**config.mk**
```make
export PLATFORM = ihp-sg13g2
export DESIGN_NAME = cpu_net_flat
export DESIGN_NICKNAME = d
export VERILOG_FILES = /design/src/rtl/cpu_net_if.sv /design/src/rtl/cpu_net.sv /design/src/flat_wrapper.sv
export SDC_FILE = /design/constraint.sdc
export NUM_CORES = 1
export LEC_CHECK = 0
export BUFFER_PORTS_ARGS = -buffer_cell sg13g2_buf_4
export CAP_MARGIN = 20
export CORE_UTILIZATION = 45
export DETAILED_ROUTE_END_ITERATION = 8
export GPL_TIMING_DRIVEN = 0
export PLACE_DENSITY = 0.63
export SLEW_MARGIN = 20
export SYNTH_ARGS = -nofsm -noshare
export SYNTH_HDL_FRONTEND = slang
export SYNTH_SLANG_ARGS = --single-unit
```
**constraint.sdc**
```tcl
create_clock -name clk -period 2.7 [get_ports clk]
set_clock_uncertainty 0.2 [all_clocks]
set_input_delay 0.27 -clock clk [delete_from_list [all_inputs] [get_ports clk]]
set_output_delay 0.27 -clock clk [all_outputs]
set_load 0.01 [all_outputs]
```
**src/rtl/cpu_net_if.sv**
```systemverilog
// Memory-side bus of the cpu_net accumulator core: instruction in, address/store data/strobe out.
interface cpu_net_if;
   logic [7:0] inst;
   logic [7:0] address;
   logic [7:0] out_data;
   logic       store;

   modport master (
      input  inst,
      output address,
      output out_data,
      output store
   );

   modport slave (
      output inst,
      input  address,
      input  out_data,
      input  store
   );
endinterface

```
**src/rtl/cpu_net.sv**
```systemverilog
// 8-bit accumulator core executing one externally supplied instruction per clock.
// Every state bit is reset so the core is fully deterministic from reset.
module cpu_net (
   input  logic      clk,
   input  logic      reset,
   cpu_net_if.master bus
);
   typedef enum logic [2:0] {
      OP_LDI   = 3'd0,
      OP_ADDI  = 3'd1,
      OP_ADD   = 3'd2,
      OP_SUB   = 3'd3,
      OP_LOG   = 3'd4,
      OP_MOV   = 3'd5,
      OP_STORE = 3'd6,
      OP_SHJZ  = 3'd7
   } opcode_e;

   logic [7:0]      acc_q, acc_d;
   logic [7:0]      pc_q, pc_d;
   logic [3:0][7:0] r_q, r_d;
   logic            z_q, z_d;
   logic            c_q, c_d;
   logic [7:0]      address_q, address_d;
   logic [7:0]      out_data_q, out_data_d;
   logic            store_q, store_d;

   opcode_e    op;
   logic [1:0] n;
   logic [1:0] sub_op;
   logic [7:0] imm5;
   logic [7:0] rn;
   logic [8:0] sum9;
   logic       acc_wr;

   assign op     = opcode_e'(bus.inst[7:5]);
   assign n      = bus.inst[1:0];
   assign sub_op = bus.inst[4:3];
   assign imm5   = {3'b000, bus.inst[4:0]};
   assign rn     = r_q[n];

   always_comb begin
      acc_d      = acc_q;
      pc_d       = pc_q + 8'd1;
      r_d        = r_q;
      z_d        = z_q;
      c_d        = c_q;
      out_data_d = out_data_q;
      store_d    = 1'b0;
      acc_wr     = 1'b0;
      sum9       = 9'd0;
      unique case (op)
         OP_LDI: begin
            acc_d  = imm5;
            acc_wr = 1'b1;
         end
         OP_ADDI: begin
            sum9         = {1'b0, acc_q} + {1'b0, imm5};
            {c_d, acc_d} = sum9;
            acc_wr       = 1'b1;
         end
         OP_ADD: begin
            sum9         = {1'b0, acc_q} + {1'b0, rn};
            {c_d, acc_d} = sum9;
            acc_wr       = 1'b1;
         end
         OP_SUB: begin
            acc_d  = acc_q - rn;
            c_d    = (acc_q < rn);
            acc_wr = 1'b1;
         end
         OP_LOG: begin
            unique case (sub_op)
               2'b00:   acc_d = acc_q & rn;
               2'b01:   acc_d = acc_q | rn;
               2'b10:   acc_d = acc_q ^ rn;
               default: acc_d = ~acc_q;
            endcase
            acc_wr = 1'b1;
         end
         OP_MOV: begin
            if (bus.inst[4]) begin
               acc_d  = rn;
               acc_wr = 1'b1;
            end else begin
               r_d[n] = acc_q;
            end
         end
         OP_STORE: begin
            store_d    = 1'b1;
            out_data_d = acc_q;
         end
         default: begin
            unique case (sub_op)
               2'b00: begin
                  c_d    = acc_q[7];
                  acc_d  = {acc_q[6:0], 1'b0};
                  acc_wr = 1'b1;
               end
               2'b01: begin
                  c_d    = acc_q[0];
                  acc_d  = {1'b0, acc_q[7:1]};
                  acc_wr = 1'b1;
               end
               2'b10: begin
                  {c_d, acc_d} = {acc_q, c_q};
                  acc_wr       = 1'b1;
               end
               default: begin
                  // JZ target lives in inst[2:0], not the register index.
                  if (z_q) pc_d = {5'b00000, bus.inst[2:0]};
               end
            endcase
         end
      endcase
      if (acc_wr) z_d = (acc_d == 8'd0);
      address_d = (op == OP_STORE) ? rn : pc_d;
   end

   always_ff @(posedge clk) begin
      if (reset) begin
         acc_q      <= 8'd0;
         pc_q       <= 8'd0;
         r_q        <= '0;
         z_q        <= 1'b0;
         c_q        <= 1'b0;
         address_q  <= 8'd0;
         out_data_q <= 8'd0;
         store_q    <= 1'b0;
      end else begin
         acc_q      <= acc_d;
         pc_q       <= pc_d;
         r_q        <= r_d;
         z_q        <= z_d;
         c_q        <= c_d;
         address_q  <= address_d;
         out_data_q <= out_data_d;
         store_q    <= store_d;
      end
   end

   assign bus.address  = address_q;
   assign bus.out_data = out_data_q;
   assign bus.store    = store_q;
endmodule

```
**src/flat_wrapper.sv**
```systemverilog
// flat-port wrapper written by rule: the top's interface ports become plain ports
module cpu_net_flat 
  (clk, reset, bus_inst, bus_address, bus_out_data, bus_store);
  cpu_net_if bus_i ();
  input  logic clk;
  input  logic reset;
  input wire logic [$bits(bus_i.inst)-1:0] bus_inst;
  output wire logic [$bits(bus_i.address)-1:0] bus_address;
  output wire logic [$bits(bus_i.out_data)-1:0] bus_out_data;
  output wire logic [$bits(bus_i.store)-1:0] bus_store;
  assign bus_i.inst = bus_inst;
  assign bus_address = bus_i.address;
  assign bus_out_data = bus_i.out_data;
  assign bus_store = bus_i.store;
  cpu_net u_core (.clk(clk), .reset(reset), .bus(bus_i));
endmodule
```
; ---- After elaboration in Yosys (flattened, before gate mapping)
; Index checks and enable logic that the tools add are counted.
[op_classes]
add_sub_neg = 4
n_lt_le_gt_ge = 3
eq_ne = 8
n_mux = 19
n_bitwise = 6
n_reduce_logical = 12
[ops]
columns = cell, n
row1 = $mux 8, 7
row2 = $pmux 8 s7, 1
row3 = $pmux 8 s3, 2
row4 = $bwmux 32, 1
row5 = $bmux 8 s2, 1
row6 = $demux 8 s2, 1
row7 = $add 8x5->9, 1
row8 = $add 8x8->9, 1
row9 = $eq 3x3->1 const B, 3
row10 = $add 8x1->8 const B, 1
row11 = $and 8x8->8, 1
row12 = $logic_not 8->1, 1
row13 = $lt 8x8->1, 1
row14 = $not 8->8, 1
row15 = $or 8x8->8, 1
row16 = $sub 8x8->8, 1
row17 = $xor 8x8->8, 1
row18 = $reduce_or 7->1, 1
row19 = $eq 3x2->1 const B, 2
row20 = $reduce_bool 5->1, 1
row21 = $reduce_or 5->1, 1
row22 = $pmux 1 s4, 1
row23 = $reduce_and 2->1, 2
row24 = $reduce_or 4->1, 1
row25 = 14 further kinds, 17
[word_totals]
reg_bits = 67
in_bits = 10
out_inout_bits = 17
wordCells = 63

; ---- Logic depth before layout (Yosys ltp)
; Gate-level depths: netlist of run 1.
[logic_depth]
word_depth = 6
ltp_mapped = 13
mapped_depth_nobuf = 9

; ---- Worst setup path before layout of run 1
; No wires, ideal clock.
[synth_path]
path_kind = in2reg
start = input bus_inst[0]
end = register u_core.z_q
setup_ps = 129
arrival_ps = 1676
required_ps = 2371
slack_ps = 695
cell_stages = 11
path_buffers = 2
path_cell_list = buf_16 -> mux4_1 -> nand2_1 -> a221oi_1 -> o21ai_1 -> nand3_1 -> buf_4 -> mux2_1 -> a221oi_1 -> nand4_1 -> o21ai_1
[synth_between]
elab_chain_cells = 6
elab_cells_between_ends = 12
cone_classes = 3 x add/sub / 5 x mux / 3 x bitwise / 1 x reduce/logical
[synth_lines]
columns = item, line
row1 = start: declaration, flat_wrapper.sv:7  ; input wire logic [$bits(bus_i.inst)-1:0] bus_inst;
row2 = branches (longest 4 deep; another with $sub 8x8->8), n/a
row3 = $pmux 8 s7 (*), cpu_net.sv:52  ; unique case (op)
row4 = $logic_not 8->1 (*), cpu_net.sv:116  ; if (acc_wr) z_d = (acc_d == 8'd0);
row5 = end signal: assignment, cpu_net.sv:134  ; z_q <= z_d;
row6 = end: declaration, cpu_net.sv:22  ; logic z_q, z_d;
; Mark *: on every way between the ends. The select of a mux whose other input is x is not followed.
; A chain may end at the register's enable or synchronous reset.

; ---- Worst setup path after layout of run 1
[layout_path]
start = input bus_inst[1]
end = register u_core.z_q
; The elaborated chain is that of the path after synthesis.

==> results.md, run 1 <==
- Pins Over Slew Limit: 0
- Yosys top cell by area: sg13g2_dfrbpq_1
- Violations in the final reports: max-fanout violations
- Power Total: 2.929 mW
- Post-synthesis cell type count: 37
- Total count of hold-check failures in the final report: 0
- Most instantiated flip-flop cell in the synthesis netlist: sg13g2_dfrbpq_1
- # H-tree levels: 4
- Worst min path class: in -> reg
- Multiplexer area fraction after synthesis: 0.04977
- Hold buffers post-CTS: 0
- Clock Latency Late Sink: 0.30 ns
- Antenna Diode Count: 0
- Netlist Area Pre-Place: 9077 um2
- Pint: 2.378 mW
- Max-cap violations: 0
- Total length of routed wires: 22480 um
- Worst Setup Start Kind: input port
- Area fraction in compound gates after synthesis: 0.1766
- TritonCTS buffer count: 17
- Largest family of logic cells by synthesized area: simple AND/OR/NAND/NOR gates
- Static Leak: 605.4 nW
- Drc violations: 0
- Simple logic cell fraction of the synthesized area: 0.2864
- First-pass GRT wire length: 35010 um
- Portion of the clock cycle consumed by the worst path in the final layout: 0.8926
- Minimum setup slack in the final design: 0.2899 ns
- Final estimated routing congestion in global placement: 0.4903
- Time the final worst path needs with I/O delays and setup: 2.410 ns
- Cell Rows: 37
- Hold Path Stages: 3
- Vias in the first global route: 5144
- Number of top-level pins: 27
- Origin of the worst setup path: bus_inst[1]
- Post-synthesis register bit count: 67
- Detailed Route Iter0 Violations: 336
- Starting density of the core: 0.4584
- Setup repair after global routing missed its margin: no
- Setup violation total in the final timing report: 0
- Proportion of power drawn by flip-flops and latches: 0.471
- Proportion of total power due to net switching: 0.1878
- Slew at the pin closest to its max-slew limit: 0.4534 ns
- Type of destination of the critical path: register
- Largest cells by area after synthesis: sg13g2_dfrbpq_1 36%, sg13g2_nand2_1 11%, sg13g2_a21oi_1 8.5%
- DIE WIDTH: 177.0 um
- Switching power total: 0.5500 mW
- XOR/XNOR share of the synthesized area: 0.03518
- Clock Tree Buf Depth: 2
- Detailed placement HPWL: 17730 um
- Portion of synthesized cell area occupied by the leading cell type: 0.3616
- Syn Inst Count: 670
- Sinks on the clock net: 67
- Sum of overflow across all layers after global routing: 0
- Worst vdd rail ir drop: 0.005562 V
- TritonRoute pass-1 iters: 5
- Detail-routed net length per standard cell: 26.95 um
- Worst slew margin relative to its limit: 0.8192
- CTS tree: built
- Filler Cell Count: 1124
- Most common cell in the netlist: sg13g2_nand2_1
- Count of yosys warnings during synthesis: 1
- Per-instance average area after synthesis: 13.55 um2
- Top cells by count, synth: 135 x sg13g2_nand2_1, 85 x sg13g2_a21oi_1, 67 x sg13g2_dfrbpq_1
- Maximum clock rate: 0.4149 GHz
- Chip height: 177.0 um
- Post-synthesis sequential area ratio: 0.3616
- Floorplan die area: 31340 um2
- Combinational Power Share: 0.094
- Buffer cell driving the clock tree root: sg13g2_buf_8
- Post-CTS repair timing setup buffer count: 0
- Largest driver fanout on the critical path: 8
- Signed area change from the synthesized netlist to the final layout: 21.45%
- Max-fanout violation count: 1
- Share of post-route cells with drive strength above 1: 0.07434
- Number of port buffers: 21
- Number of antenna violations at the first check in global routing: 0
- CP Class: in -> reg
- Clock input transition at the sequential cells of the worst setup and hold paths: 0.03 ns
- Core occupancy in the finished layout: 0.5567
- Maximum number of pins on one net before global-route repair: 17
- Arrival time worst endpoint: 2.37 ns
- Source of the worst hold timing path: reset
- Via count: 5279
- Minimum setup slack after placement: -0.1364 ns
- Detail-routed via count per cell: 6.330
- Quantity of gates resized following cts: 0
- Floorplan Core Area: 19800 um2
- Depth of the most critical reg-to-reg path: 13
- Pwr/cell area: 265.7 nW/um2
- CP required: 2.66 ns
- Antenna Violating Nets Remaining: 0
- FF-to-FF Start: u_core.r_q[26]
- GRT Total Usage: 0.09906
- Layout net count: 833
- Outcome: finished with violations
- Clock group share of total power: 0.436
- Number of tap cells inserted: 0
cell families (layout without fill, tap and decap cells):
kind of cell    after synthesis  in the layout
xor+xnor                     22             22
buf+inv                      91            189
compound gates              162            162
mux                          16             16
simple gates                311            311
flops                        67             67
other cells                   1             67
state kept, by name, indices dropped and copies added, names as in the netlist:
name / cells
u_core.bus.store: 1
u_core.acc_q: 8
u_core.z_q: 1
u_core.bus.address: 8
u_core.pc_q: 8
u_core.r_q: 32
u_core.bus.out_data: 8
u_core.c_q: 1
layout by cell type (no fill, tap or decap), types with 12 or more instances in the layout:
cell type,instances
sg13g2_nand2_1,135
sg13g2_buf_1,94
sg13g2_a21oi_1,85
sg13g2_dfrbpq_1,67
sg13g2_tiehi,67
sg13g2_nor2_1,50
sg13g2_o21ai_1,42
sg13g2_inv_1,41
sg13g2_nand3_1,27
sg13g2_buf_4,24
sg13g2_buf_16,18
sg13g2_xnor2_1,15
sg13g2_a221oi_1,15
sg13g2_nor2b_1,14
sg13g2_nor3_1,14
sg13g2_nand2b_1,14
sg13g2_and2_1,13
sg13g2_a22oi_1,13
sg13g2_nand4_1,12
critical path, stage by stage:
cell	delay, ns
sg13g2_buf_16	0.05
sg13g2_buf_1	0.23
sg13g2_mux4_1	0.19
sg13g2_buf_8	0.09
sg13g2_buf_1	0.17
sg13g2_inv_1	0.16
sg13g2_a221oi_1	0.17
sg13g2_buf_2	0.14
sg13g2_o21ai_1	0.07
sg13g2_nand3_1	0.06
sg13g2_buf_4	0.12
sg13g2_mux2_1	0.16
sg13g2_a221oi_1	0.21
sg13g2_nand4_1	0.16
sg13g2_o21ai_1	0.11
layer usage:
| layer | vias to the layer above | routed length (um) | GRT usage | share of wire |
|---|---|---|---|---|
| Metal2 | 2451 | 11110 | 0.2459 | 0.49 |
| Metal4 | 2 | 1612 | 0.009679 | 0.072 |
| Metal5 | - | 24 | 0 | 0.0011 |
| Metal3 | 220 | 9729 | 0.1519 | 0.43 |
| Metal1 | 2606 | - | - | - |
per-stage QoR:
step / cell area [um2] / hold slack [ns] / setup TNS, ns / cells
6_report: 11020 / 0.04202 / 0 / 834
3_3_place_gp: 9861 / 0.08611 / 0 / 757
3_5_place_dp: 10200 / 0.09175 / -0.1364 / 803
2_1_floorplan: 9556 / 0.07418 / 0 / 736
5_1_grt: 11020 / 0.03266 / 0 / 834
4_1_cts: 11020 / 0.03244 / 0 / 833
power groups by stage:
stage	registers (mW)	logic, mW	clock network [mW]
after global routing	1.38	0.301	1.34
after CTS	1.38	0.270	1.30
after detailed placement	1.39	0.269	0
final	1.38	0.275	1.28
after global placement	1.39	0.249	0
after floorplan	1.39	0.181	0
worst paths after layout:
kind	slack, ns	to
max	0.29	u_core.z_q
min	0.04	u_core.pc_q[1]
max reg2reg	0.36	u_core.z_q
min reg2reg	0.10	u_core.r_q[28]
layout make-up:
| type | instances | area (um2) | share of cell area |
|---|---|---|---|
| clock buffer | 17 | 749.3 | 0.06797 |
| buffer | 63 | 660.4 | 0.05991 |
| timing repair buffer | 68 | 647.7 | 0.05876 |
| tie | 67 | 486.3 | 0.04411 |
| clock inverter | 13 | 70.76 | 0.006419 |
| multi-input combinational | 511 | 4975 | 0.4513 |
| inverter | 28 | 152.4 | 0.01382 |
| sequential | 67 | 3282 | 0.2977 |
(Power assumes the default switching activity.)
==> inputs of run 2 (changes only) <==
Settings changed: ABC_AREA set to 1, MAX_ROUTING_LAYER set to Metal4, PLACE_DENSITY 0.63 to 0.64.
Clock period 2.7 ns to 2.65 ns, I/O delays scaled along.
==> results.md, run 2 <==
- Outcome: finished with violations
- Violations in the final reports: max-fanout violations
- Depth of the most critical reg-to-reg path: 18 (+5)
- Sinks on the clock net: 67 (unchanged)
- Setup violation total in the final timing report: 0 (unchanged)
- Detailed placement HPWL: 14110 um (-20%)
- TritonRoute pass-1 iters: 5 (unchanged)
- Arrival time worst endpoint: 2.36 ns (about the same)
- Post-synthesis register bit count: 67 (unchanged)
- CP required: 2.66 ns (about the same)
- TNS Setup: 0 ns (unchanged)
- FF-to-FF Start: u_core.acc_q[0]
- Time the final worst path needs with I/O delays and setup: 2.349 ns
- CTS tree: built
- Clock Tree Buf Depth: 2 (unchanged)
- Yosys top cell by area: sg13g2_dfrbpq_1
- Number of antenna violations at the first check in global routing: 0 (unchanged)
- Netlist Area Pre-Place: 7982 um2 (-12%)
- # H-tree levels: 4 (unchanged)
- Final estimated routing congestion in global placement: 0.5969 (+22%)
- Post-synthesis cell type count: 34 (-8.1%)
- Worst vdd rail ir drop: 0.003414 V (-39%)
- CP Class: reg -> reg
- Core occupancy in the finished layout: 0.5563 (about the same)
- Static Leak: 511.2 nW (-16%)
- Maximum clock rate: 0.4257 GHz
- Vias in the first global route: 4466 (-13%)
- Portion of synthesized cell area occupied by the leading cell type: 0.4113 (+0.04965)
- Floorplan die area: 28280 um2 (-9.7%)
- Total length of routed wires: 17990 um (-20%)
- Via count: 4517 (-14%)
- Worst min-delay path endpoint: u_core.pc_q[0]
- Buffer cell driving the clock tree root: sg13g2_buf_4
- Minimum setup slack after placement: 0.03628 ns (+0.1727 ns)
- DIE WIDTH: 168.2 um (-5.0%)
- First-pass GRT wire length: 28940 um (-17%)
- Most common library cell in the layout ignoring fill and taps: sg13g2_inv_1
- Count of yosys warnings during synthesis: 1 (unchanged)
- Antenna Diode Count: 0 (unchanged)
- Hold Path Stages: 4 (+1)
- Floorplan Core Area: 17030 um2 (-14%)
- Endpoint of the worst-slack reg-to-reg timing path: u_core.z_q
- Max-cap violations: 0 (unchanged)
- Most used cells in the layout excluding fill and tap cells: 96 x sg13g2_inv_1, 81 x sg13g2_o21ai_1, 75 x sg13g2_nand2_1
- Source of the worst hold timing path: bus_inst[0]
- Per-instance average area after synthesis: 12.87 um2 (-5.0%)
- Most common cell in the netlist: sg13g2_inv_1
- Clock Latency Late Sink: 0.34 ns (+0.04 ns)
- Detail-routed net length per standard cell: 23.43 um (-13%)
- Non-Filler Instances: 768 (-7.9%)
- TritonCTS buffer count: 17 (unchanged)
- Cell total after placement: 736 (-8.3%)
- Filler Cell Count: 1003 (-11%)
- Antenna Violating Nets Remaining: 0 (unchanged)
- Worst min path class: in -> reg
- Number of top-level pins: 27 (unchanged)
- Flip-flop count of the largest register after layout: 32 (unchanged)
- Post-synthesis sequential area ratio: 0.4113 (+0.04965)
- Minimum setup slack in the final design: 0.3008 ns (+0.01092 ns)
- Total length of routed Metal3 wires: 8200 um (-16%)
- Largest driver fanout on the critical path: 8 (unchanged)
- Worst slew margin relative to its limit: 0.8472 (+0.02803)
- Chip height: 168.2 um (-5.0%)
- Signed area change from the synthesized netlist to the final layout: 18.66%
- Drc violations: 0 (unchanged)
- Metal4 wire length: 1154 um (-28%)
- Maximum number of pins on one net before global-route repair: 17 (unchanged)
- Total count of hold-check failures in the final report: 0 (unchanged)
- Max-fanout violation count: 1 (unchanged)
- Sum of overflow across all layers after global routing: 0 (unchanged)
- Largest cells by area after synthesis: sg13g2_dfrbpq_1 41%, sg13g2_o21ai_1 9.2%, sg13g2_a21oi_1 8.2%
- Routed length on Metal2: 8637 um (-22%)
- Slack of the worst reg-to-reg path: 0.30 ns (-0.06 ns)
- Number of port buffers: 21 (unchanged)
- Detail-routed via count per cell: 5.882 (-7.1%)
- Top cells by count, synth: 83 x sg13g2_inv_1, 81 x sg13g2_o21ai_1, 75 x sg13g2_nand2_1
- Pins Over Slew Limit: 0 (unchanged)
- Layout net count: 767 (-7.9%)
- Clock input transition at the sequential cells of the worst setup and hold paths: 0.03 ns (about the same)
- Slew at the pin closest to its max-slew limit: 0.3831 ns (-0.07028 ns)
- Most instantiated flip-flop cell in the synthesis netlist: sg13g2_dfrbpq_1
- Post-CTS repair timing setup buffer count: 0 (unchanged)
- Reg with most FFs: u_core.r_q
- Detailed Route Iter0 Violations: 328 (-2.4%)
- Portion of the clock cycle consumed by the worst path in the final layout: 0.8865
- Share of post-route cells with drive strength above 1: 0.1029 (+0.02852)
- Syn Inst Count: 620 (-7.5%)
- Worst Setup Start Kind: register
- Pwr/cell area: 262.2 nW/um2 (-1.3%)
- GRT Total Usage: 0.1249 (+0.02588)
- Type of destination of the critical path: register
- Number of tap cells inserted: 0 (unchanged)
- Setup repair after global routing missed its margin: no
- Cell Rows: 34 (-8.1%)
- Starting density of the core: 0.4688 (+0.01042)
run 2: cell types whose count changed after synthesis, moves of 10 or more:
cell and delta:
sg13g2_a221oi_1 -10, sg13g2_o21ai_1 +39, sg13g2_nand2b_1 -10, sg13g2_a21oi_1 -13, sg13g2_buf_1 -21, sg13g2_nand3_1 +21, sg13g2_nand2_2 +19, sg13g2_inv_1 +55
sg13g2_nand2_1 -60
run 2: final cells by class:
type	count	area [um2]	share of cell area
timing repair buffer	52	547.9	0.05785
inverter	88	495.3	0.05230
clock inverter	13	70.76	0.007471
buffer	35	324.8	0.03429
tie	67	486.3	0.05134
clock buffer	17	391.9	0.04138
multi-input combinational	429	3872	0.4088
sequential	67	3282	0.3466
run 2: logic make-up after synthesis:
logic type | count (synthesis) | share of synthesized area
other | 1 | 0.0009094
and+or+nand+nor | 245 | 0.2612
buffers and inverters | 123 | 0.1028
DFF | 67 | 0.4113
AOI/OAI and AO/OA | 174 | 0.2057
xor gates and xnor gates | 10 | 0.01819
run 2: routing by layer:
metal	global-route usage	part of all wire	vias to the layer above
Metal5	-	0	-
Metal4	0.003221	0.064	0
Metal3	0.1454	0.46	208
Metal2	0.2198	0.48	1996
Metal1	-	-	2313
run 2: how the worst max path moves through the flow:
stage,startpoint,end,depth (start not counted)
3_3_place_gp,bus_inst[0],u_core.z_q,20
5_1_grt,u_core.acc_q[0],u_core.z_q,18
4_1_cts,u_core.acc_q[0],u_core.z_q,18
3_5_place_dp,bus_inst[1],u_core.z_q,20
6_report,u_core.acc_q[0],u_core.z_q,18
2_1_floorplan,bus_inst[0],u_core.z_q,19
run 2: repair_timing:
action,4_1_cts,5_1_grt
resized for setup,0,0
hold endpoints to repair,5,0
hold buffers,2,0
run 2: stage by stage:
| step | power, mW | area, um2 | hold WS [ns] |
|---|---|---|---|
| after global placement | 1.686 | 8765 | 0.07654 |
| final | 2.483 | 9471 | 0.02232 |
| after detailed placement | 1.702 | 8976 | 0.07925 |
| after global routing | 2.582 | 9471 | 0.005653 |
| after floorplan | 1.614 | 8461 | 0.06391 |
| after CTS | 2.496 | 9471 | 0.009474 |
run 2: critical path, stage by stage, from the launching register on:
cell and delay, ns:
sg13g2_dfrbpq_1 0.18, sg13g2_buf_4 0.08, sg13g2_buf_1 0.18, sg13g2_nand2_1 0.11, sg13g2_nor2_1 0.13, sg13g2_nor2b_1 0.08
sg13g2_a21oi_1 0.11, sg13g2_nand2b_1 0.09, sg13g2_o21ai_1 0.09, sg13g2_nand2_1 0.10, sg13g2_o21ai_1 0.07, sg13g2_and2_1 0.14
sg13g2_and2_1 0.15, sg13g2_nor2_1 0.06, sg13g2_nor3_1 0.09, sg13g2_nand3_1 0.14, sg13g2_nor2_2 0.09, sg13g2_nand2_2 0.06
sg13g2_a21oi_2 0.05
run 2: report_power, final:
part	internal, mW	switching [mW]
Combinational	0.0946	0.179
Clock	0.470	0.318
Sequential	1.41	0.0116
Total	1.97	0.509
==> inputs of run 3 (changes only) <==
Settings changed: ABC_AREA 1 to not set, CAP_MARGIN 20 to not set, CORE_UTILIZATION 45 to 60, PLACE_DENSITY 0.64 to 0.81.
==> results.md, run 3 (synthesized netlist as in run 1, its figures left out) <==
- Flip-flop count of the largest register after layout: 32 (unchanged)
- Drc violations: 0 (unchanged)
- Total count of hold-check failures in the final report: 0 (unchanged)
- Slack of the worst reg-to-reg path: 0.23 ns (-0.07 ns)
- Detail-routed net length per standard cell: 26.44 um (+13%)
- Arrival time worst endpoint: 2.44 ns (+0.08 ns)
- Area after detailed placement: 10200 um2 (+14%)
- Number of top-level pins: 27 (unchanged)
- Number of antenna violations at the first check in global routing: 0 (unchanged)
- Portion of the clock cycle consumed by the worst path in the final layout: 0.9191 (+0.03259)
- Antenna Violating Nets Remaining: 0 (unchanged)
- Final estimated routing congestion in global placement: 0.6098 (+2.2%)
- Capture point of the worst path: u_core.z_q
- Number of tap cells inserted: 0 (unchanged)
- Slew at the pin closest to its max-slew limit: 0.4439 ns (+0.06082 ns)
- DIE WIDTH: 158 um (-6.1%)
- CP Class: in -> reg
- Number of port buffers: 21 (unchanged)
- Chip height: 158 um (-6.1%)
- Minimum setup slack after placement: -0.1243 ns (-0.1606 ns)
- Most common library cell in the layout ignoring fill and taps: sg13g2_nand2_1
- Detailed placement HPWL: 17130 um (+21%)
- Maximum number of pins on one net before global-route repair: 17 (unchanged)
- Sinks on the clock net: 67 (unchanged)
- Clock Latency Late Sink: 0.33 ns (about the same)
- Static Leak: 306.9 nW (-40%)
- Delay-heaviest family, CP: compound AO/OA/AOI/OAI gates
- Layout net count: 833 (+8.6%)
- Worst path max stage delay: 0.35 ns (+0.17 ns)
- TritonRoute pass-1 iters: 5 (unchanged)
- Cell-by-cell trace of the critical path: buf_16 > buf_1 > mux4_1 > buf_8 > buf_1 > inv_1 > a221oi_1 > o21ai_1 > nand3_1 > buf_4 > mux2_1 > a221oi_1 > nand4_1 > o21ai_1
- Setup violation total in the final timing report: 0 (unchanged)
- Type of destination of the critical path: register
- Worst Setup Start Kind: input port
- Sum of overflow across all layers after global routing: 0 (unchanged)
- Outcome: finished with violations
- Slowest stage cell on the critical path: sg13g2_a221oi_1
- Reg with most FFs: u_core.r_q
- Worst slew margin relative to its limit: 0.8230 (-0.02426)
- Time the final worst path needs with I/O delays and setup: 2.436 ns (+0.08635 ns)
- Antenna Diode Count: 0 (unchanged)
- Worst min path class: in -> reg
- Minimum setup slack in the final design: 0.2145 ns (-0.08635 ns)
- Crit path depth: 14 (-4)
- First-pass GRT wire length: 34840 um (+20%)
- Max-cap violations: 0 (unchanged)
- Vias in the first global route: 5244 (+17%)
- Detail-routed via count per cell: 6.487 (+10%)
- Power Total: 2.467 mW (-0.64%)
- Maximum clock rate: 0.4106 GHz (-3.5%)
- Cell Rows: 32 (-5.9%)
- Worst vdd rail ir drop: 0.004437 V (+30%)
- Origin of the worst setup path: bus_inst[1]
- # H-tree levels: 4 (unchanged)
- Depth of the most critical reg-to-reg path: 12 (-6)
- Clock Tree Buf Depth: 2 (unchanged)
- Endpoint of the worst-slack reg-to-reg timing path: u_core.z_q
- Violations in the final reports: max-fanout violations
- Via count: 5410 (+20%)
- Detailed Route Iter0 Violations: 613 (+87%)
- Starting density of the core: 0.6131 (+0.1443)
- FF-to-FF Start: u_core.r_q[2]
- Buffer cell driving the clock tree root: sg13g2_buf_4
- Pwr/cell area: 231.2 nW/um2 (-12%)
- Largest driver fanout on the critical path: 8 (unchanged)
- CTS tree: built
- Total length of routed wires: 22060 um (+23%)
- Setup repair after global routing missed its margin: no
- Critical path buffer and inverter count: 6 (+4)
- Signed area change from the synthesized netlist to the final layout: 17.59%
- Floorplan die area: 24960 um2 (-12%)
- Clock input transition at the sequential cells of the worst setup and hold paths: 0.03 ns (about the same)
- CP required: 2.65 ns (about the same)
- Pins Over Slew Limit: 0 (unchanged)
- TritonCTS buffer count: 17 (unchanged)
- Floorplan Core Area: 14810 um2 (-13%)
- Area of all placed cells without fillers: 10670 um2 (+13%)
- Share of post-route cells with drive strength above 1: 0.07314 (-0.02972)
- Most used cells in the layout excluding fill and tap cells: 135 x sg13g2_nand2_1, 94 x sg13g2_buf_1, 85 x sg13g2_a21oi_1
- Max-fanout violation count: 1 (unchanged)
- Quantity of gates resized following cts: 0 (unchanged)
- GRT Total Usage: 0.1717 (+0.04675)
[run 3: cell types whose count changed in the layout (fill, tap and decap cells not counted), sizes merged, moves of 6 or more]
cell	previous run	this run
mux4	0	8
xnor2	8	15
mux2	0	8
nand4	3	12
or2	1	7
nand2	94	135
inv	101	41
buf	102	147
o21ai	81	42
nand2b	5	14
a221oi	5	15
a21oi	73	87
nand3	48	27
[run 3: how the worst min path moves through the flow]
stage               depth (start not counted)           start              to
floorplan                                   2      u_core.z_q      u_core.z_q
global placement                            2  u_core.r_q[13]  u_core.r_q[13]
detailed placement                          2  u_core.r_q[18]  u_core.r_q[18]
CTS                                         5     bus_inst[2]  u_core.pc_q[2]
global route                                5     bus_inst[2]  u_core.pc_q[2]
finish                                      5     bus_inst[2]  u_core.pc_q[2]
[run 3: repair_timing]
item	4_1_cts	5_1_grt
hold buffers	1	0
endpoints found under the hold margin	1	0
setup buffers	0	0
setup endpoints to repair	0	0
[run 3: layout make-up]
class,count,area (um2)
fill,745,4131
tie,67,486.3
inverter,28,152.4
clock inverter,13,70.76
clock buffer,17,391.9
buffer,63,660.4
multi-input combinational,511,4975
timing repair buffer,68,655.0
sequential,67,3282
[run 3: per-stage QoR]
step	setup TNS, ns	instances	util	hold slack, ns
2_1_floorplan	0	736	-	0.07418
3_3_place_gp	0	757	0.6661	0.08586
3_5_place_dp	-0.1243	803	0.6886	0.09297
4_1_cts	0	834	0.7210	0.006266
5_1_grt	0	834	0.7210	0.02549
6_report	0	834	0.7210	0.01585
[run 3: worst register-to-register path: cells and delay by family (launching register included)]
| family | cells | stage delay [ns] |
|---|---|---|
| flops | 1 | 0.19 |
| simple gates | 2 | 0.24 |
| compound gates | 4 | 0.83 |
| mux | 2 | 0.35 |
| buf+inv | 4 | 0.49 |
[run 3: power by group]
group	switching, mW	internal [mW]	total (mW)
clock	0.314	0.469	0.783
sequential	0.00643	1.40	1.40
combinational	0.173	0.110	0.282
[run 3: routing by layer]
layer	GRT usage	vias to the layer above	part of all wire	wire, um
Metal2	0.3204	2450	0.48	10660
Metal4	0.01324	0	0.11	2379
Metal5	-	-	0	0
Metal3	0.1793	364	0.41	9015
Metal1	-	2596	-	-
